[config.mk]
export PLATFORM = ihp-sg13g2
export DESIGN_NAME = qmult_pair_arbiter
export DESIGN_NICKNAME = d
export VERILOG_FILES = /design/src/rtl/qmult_pair_arbiter.sv
export SDC_FILE = /design/constraint.sdc
export NUM_CORES = 2
export LEC_CHECK = 0
export BUFFER_PORTS_ARGS = -buffer_cell sg13g2_buf_1
export CELL_PAD_IN_SITES_DETAIL_PLACEMENT = 1
export CELL_PAD_IN_SITES_GLOBAL_PLACEMENT = 2
export CORE_ASPECT_RATIO = 0.5
export CORE_UTILIZATION = 36
export CTS_CLUSTER_SIZE = 8
export DETAILED_ROUTE_END_ITERATION = 16
export MAX_ROUTING_LAYER = Metal4
export PLACE_DENSITY = 0.82
export SKIP_CTS_REPAIR_TIMING = 1
export SYNTH_ARGS = -nofsm -noshare
export SYNTH_HDL_FRONTEND = slang
export SYNTH_SLANG_ARGS = --single-unit
[constraint.sdc]
create_clock -name clk -period 5.8 [get_ports clk]
set_clock_uncertainty 0.2 [all_clocks]
set_input_delay 0.87 -clock clk [delete_from_list [all_inputs] [get_ports clk]]
set_output_delay 0.87 -clock clk [all_outputs]
set_load 0.01 [all_outputs]
[src/rtl/qmult_pair_arbiter.sv]
// Round-robin arbiter sharing one pair of Q-format sign-magnitude multipliers
// between two clients; each grant yields two products with a vld pulse.
module qmult_pair_arbiter #(
  parameter int N = 32,
  parameter int Q = 16
) (
  input  logic         clk,
  input  logic         rst,
  input  logic         req0,
  input  logic         req1,
  input  logic [N-1:0] a00,
  input  logic [N-1:0] b00,
  input  logic [N-1:0] a01,
  input  logic [N-1:0] b01,
  input  logic [N-1:0] a10,
  input  logic [N-1:0] b10,
  input  logic [N-1:0] a11,
  input  logic [N-1:0] b11,
  output logic         gnt0,
  output logic         gnt1,
  output logic         vld0,
  output logic         vld1,
  output logic [N-1:0] p0,
  output logic [N-1:0] p1,
  output logic         busy
);

  localparam int MW = N - 1;

  typedef enum logic [1:0] {
    IDLE = 2'd0,
    MUL  = 2'd1,
    RESP = 2'd2
  } state_t;

  state_t       state;
  state_t       state_next;
  logic         ptr;     // client that wins a tie
  logic         winner;
  logic         take;
  logic         win;
  logic [N-1:0] opa0;
  logic [N-1:0] opb0;
  logic [N-1:0] opa1;
  logic [N-1:0] opb1;

  // Sign is the XOR of the operand signs even for a zero magnitude;
  // magnitude overflow simply wraps into the low N-1 bits.
  function automatic logic [N-1:0] qmul(input logic [N-1:0] a, input logic [N-1:0] b);
    logic [2*N-3:0] full;
    logic [MW-1:0]  mag;
    full = {{MW{1'b0}}, a[N-2:0]} * {{MW{1'b0}}, b[N-2:0]};
    mag  = MW'(full >> Q);
    return {a[N-1] ^ b[N-1], mag};
  endfunction

  // Handshake: a client holds req with stable operands until its gnt pulse;
  // the cycle after gnt it drops req or presents a new operation. vld follows
  // gnt by exactly one cycle and p0/p1 are meaningful while vld is high.
  always_comb begin
    take       = 1'b0;
    win        = 1'b0;
    state_next = state;
    if (req0 && req1) win = ptr;
    else              win = req1;
    case (state)
      IDLE, RESP: begin
        take       = req0 | req1;
        state_next = take ? MUL : IDLE;
      end
      MUL:     state_next = RESP;
      default: state_next = IDLE;
    endcase
  end

  always_ff @(posedge clk) begin
    if (!rst) begin
      state  <= IDLE;
      ptr    <= 1'b0;
      winner <= 1'b0;
      opa0   <= '0;
      opb0   <= '0;
      opa1   <= '0;
      opb1   <= '0;
      p0     <= '0;
      p1     <= '0;
    end else begin
      state <= state_next;
      if (take) begin
        winner <= win;
        ptr    <= ~win;
        opa0   <= win ? a10 : a00;
        opb0   <= win ? b10 : b00;
        opa1   <= win ? a11 : a01;
        opb1   <= win ? b11 : b01;
      end
      if (state == MUL) begin
        p0 <= qmul(opa0, opb0);
        p1 <= qmul(opa1, opb1);
      end
    end
  end

  assign gnt0 = (state == MUL)  && !winner;
  assign gnt1 = (state == MUL)  &&  winner;
  assign vld0 = (state == RESP) && !winner;
  assign vld1 = (state == RESP) &&  winner;
  assign busy = (state != IDLE);

endmodule

==> key figures <==
Synthesis
  – Cell taking the most area after synthesis: xnor2_1
  – Syn Inst Count: 13033
  – Post-Syn Area: 139300 um^2
  – Synth top area cells: xnor2_1 (25%), nand2_1 (14%), o21ai_1 (7.8%)
  – Yosys reg bits: 196
  – Avg Inst Size Synth: 10.69 um^2
  – Post-synthesis cell type count: 39
  – Sequential cell area fraction in the yosys report: 0.06893
  – Synth warn: 1
  – Top cell type's share of synthesized area: 0.2513

Clock tree
  – Worst-path clk slew: 0.03 ns
  – Cts bufs inserted: 49
  – CTS tree: done
  – H-tree Lvls: 5
  – Clock latency on the worst-skew pair: 0.35 ns
  – Clock Sinks: 196
  – CTS Buffer Depth: 3
  – Root buffer cell: buf_16

Placement
  – DP Wirelength: 378000 um
  – Placer Congestion: 0.6239
  – Port Buffer Count: 328
  – Pre-CTS setup slack: -1.121 ns
  – DP Area: 163200 um^2

Layout
  – Post-route cell area: 168800 um^2
  – Multi-input logic area: 116200 um^2
  – Diode count: 0
  – Area growth, synth to finish: 21.17%
  – Layout cell share with drive strength beyond 1: 0.05491
  – Register area: 9640 um^2
  – Total Nets Final: 16739
  – FILL cells: 31194

Worst hold path
  – Hold crit path type: reg2reg

Routing
  – WL Metal2: 233700 um
  – DRC viols: 0
  – Drt via density: 5.658
  – Post-Route WL: 438000 um
  – 1st-pass router iterations: 5
  – WL per Instance: 26.58 um
  – Via count: 93250
  – Metal4 wire len: 22490 um
  – Iter 0 DRT Violations: 5146
  – Metal3 WL: 181900 um
  – Post-DRT Antenna Nets: 0

STA
  – Max Clock Freq: 0.1397 GHz
  – RSZ-0062 raised after global routing: yes
  – Final max-slew violation count: 0
  – Max-fanout violation count: 1
  – Final count of negative-setup-slack endpoints: 17
  – Slew @ Worst Pin: 1.037 ns
  – Final hold vios: 0
  – Max_slew headroom: 0.5866
  – WHS: 0.08973 ns
  – Final setup margin: -1.359 ns
  – Period utilisation layout: 1.234
  – Crit path time final: 7.159 ns

Die
  – Die Area: 434400 um^2
  – Core box area: 382300 um^2
  – Chip height: 474.9 um
  – Die width: 914.7 um
  – Tap Count: 0
  – Initial core utilization: 0.3644
  – Ports: 329
  – Site Rows: 115

Worst setup path
  – CP Data Arrival Time: 7.16 ns
  – CP Class: reg2reg
  – CP Launch Type: flop
  – Worst Setup End Kind: flop
  – Crit path largest cell delay: 0.28 ns
  – Max FO, Critical Path: 8
  – Most frequent CP cell: buf_1
  – Slowest cell on the critical path: dfrbpq_1
  – CP required: 5.80 ns

Global route
  – Grt ovf: 0
  – First-pass GRT wire length: 648000 um
  – Largest net degree at the start of global routing: 17
  – Tot GR Track Use: 0.1691
  – Vias in the first global route: 92220
  – Antenna violations before repair: 7

Run status
  – Failing checks: fanout limit, setup timing
  – Status: finished with violations

Run
  – Max-cap violation count: 0

Power and ir drop
  – Lkg Pwr: 12230 nW
  – Peak supply drop: 4.670 mV
  – Pwr per Cell Area: 70.05 nW/um^2
## kinds of logic (layout without fill, tap and decap cells)
kind of cell | after synthesis | in the layout | share of synthesized area
muxes | 30 | 30 | 0.003908
AOI/OAI and AO/OA | 2619 | 2619 | 0.1832
buffers and inverters | 1576 | 4829 | 0.1009
xor gates and xnor gates | 3101 | 3101 | 0.3231
other | 1 | 196 | 0.00005210
and+or+nand+nor | 5510 | 5510 | 0.3199
DFF | 196 | 196 | 0.06893
## cells in the final DEF (no fill, tap or decap), types with 6 or more instances in the layout
cell | netlist | final
a21o_1 | 217 | 215
a21o_2 | 4 | 6
a21oi_1 | 810 | 775
a21oi_2 | 7 | 42
a221oi_1 | 64 | 64
a22oi_1 | 318 | 318
and2_1 | 478 | 474
and3_1 | 40 | 38
and4_1 | 28 | 27
buf_1 | 906 | 3804
buf_16 | 7 | 65
buf_2 | 190 | 427
buf_4 | 113 | 72
buf_8 | 101 | 198
dfrbpq_1 | 196 | 175
dfrbpq_2 | 0 | 21
inv_1 | 258 | 261
mux2_1 | 30 | 29
nand2_1 | 2664 | 2649
nand2_2 | 7 | 22
nand2b_1 | 253 | 253
nand3_1 | 157 | 157
nand3b_1 | 26 | 26
nand4_1 | 173 | 173
nor2_1 | 850 | 841
nor2_2 | 4 | 13
nor2b_1 | 214 | 212
nor3_1 | 85 | 75
nor3_2 | 1 | 11
nor4_1 | 32 | 20
nor4_2 | 1 | 13
o21ai_1 | 1199 | 1199
or2_1 | 460 | 459
or3_1 | 30 | 29
or4_1 | 6 | 6
tiehi | 1 | 196
xnor2_1 | 2412 | 2412
xor2_1 | 689 | 689
## metal layers
layer,up-vias,share of wire,global-route usage
Metal1,48646,-,-
Metal5,-,0,-
Metal3,2447,0.42,0.1893
Metal4,0,0.051,0.007530
Metal2,42157,0.53,0.3053
## worst max-delay path: cells and delay by family (launching register included)
kind / cells / cell delay [ns]
xor+xnor: 9 / 1.49
flops: 1 / 0.28
compound gates: 4 / 0.37
mux: 1 / 0.16
simple gates: 6 / 0.63
buf+inv: 46 / 3.91
## final cells by class
cell class / count / area share
tie cells: 196 / 0.008427
multi-input cells: 11260 / 0.6881
clock buffers: 49 / 0.01317
inverters: 259 / 0.008395
clock inverters: 4 / 0.0001290
flip-flops and latches: 196 / 0.05711
repair buffers: 4517 / 0.2247
## cells in the mapped netlist, drive strengths merged
library cell / count
nand2b: 253
nand3b: 26
or3: 30
nor2: 854
a21oi: 817
and2: 479
and3: 40
nand2: 2671
or4: 6
nor4: 33
nand4: 173
and4: 28
a21o: 221
xnor2: 2412
a221oi: 64
a22oi: 318
xor2: 689
o21ai: 1199
inv: 259
nor3: 86
buf: 1317
nand3: 157
or2: 460
tiehi: 1
nor2b: 214
mux2: 30
dfrbpq: 196
## power by group
group	internal, mW	switching (mW)
Combinational	3.33	4.47
Clock	1.23	0.642
Sequential	2.05	0.0948
Total	6.61	5.20
## stage by stage
| step | power [mW] | utilization | TNS [ns] | std cells |
|---|---|---|---|---|
| 3_3_place_gp | 9.420 | 0.4268 | -7.881 | 16109 |
| 2_1_floorplan | 6.851 | - | 0 | 13228 |
| 6_report | 11.82 | 0.4416 | -9.067 | 16481 |
| 3_5_place_dp | 9.716 | 0.4269 | -10.48 | 16115 |
| 5_1_grt | 12.71 | 0.4416 | -18.48 | 16481 |
| 4_1_cts | 11.64 | 0.4328 | -11.50 | 16168 |
## path summary, 6_finish.rpt
kind,startpoint,endpoint,slack [ns],cells past startpoint
setup reg to reg,opb1[11],p1[2],-1.36,66
setup / recovery,opb1[11],p1[2],-1.36,66
hold reg to reg,p0[13],p0[13],0.09,2
hold / removal,p0[13],p0[13],0.09,2
## flip-flops by register name (all words and copies together) (netlist names)
name and cells:
opa0 32, opa1 32, opb0 32, opb1 32, p0 32, p1 32, state 2, ptr 1
winner 1
Power figures use the tool's default switching activity.
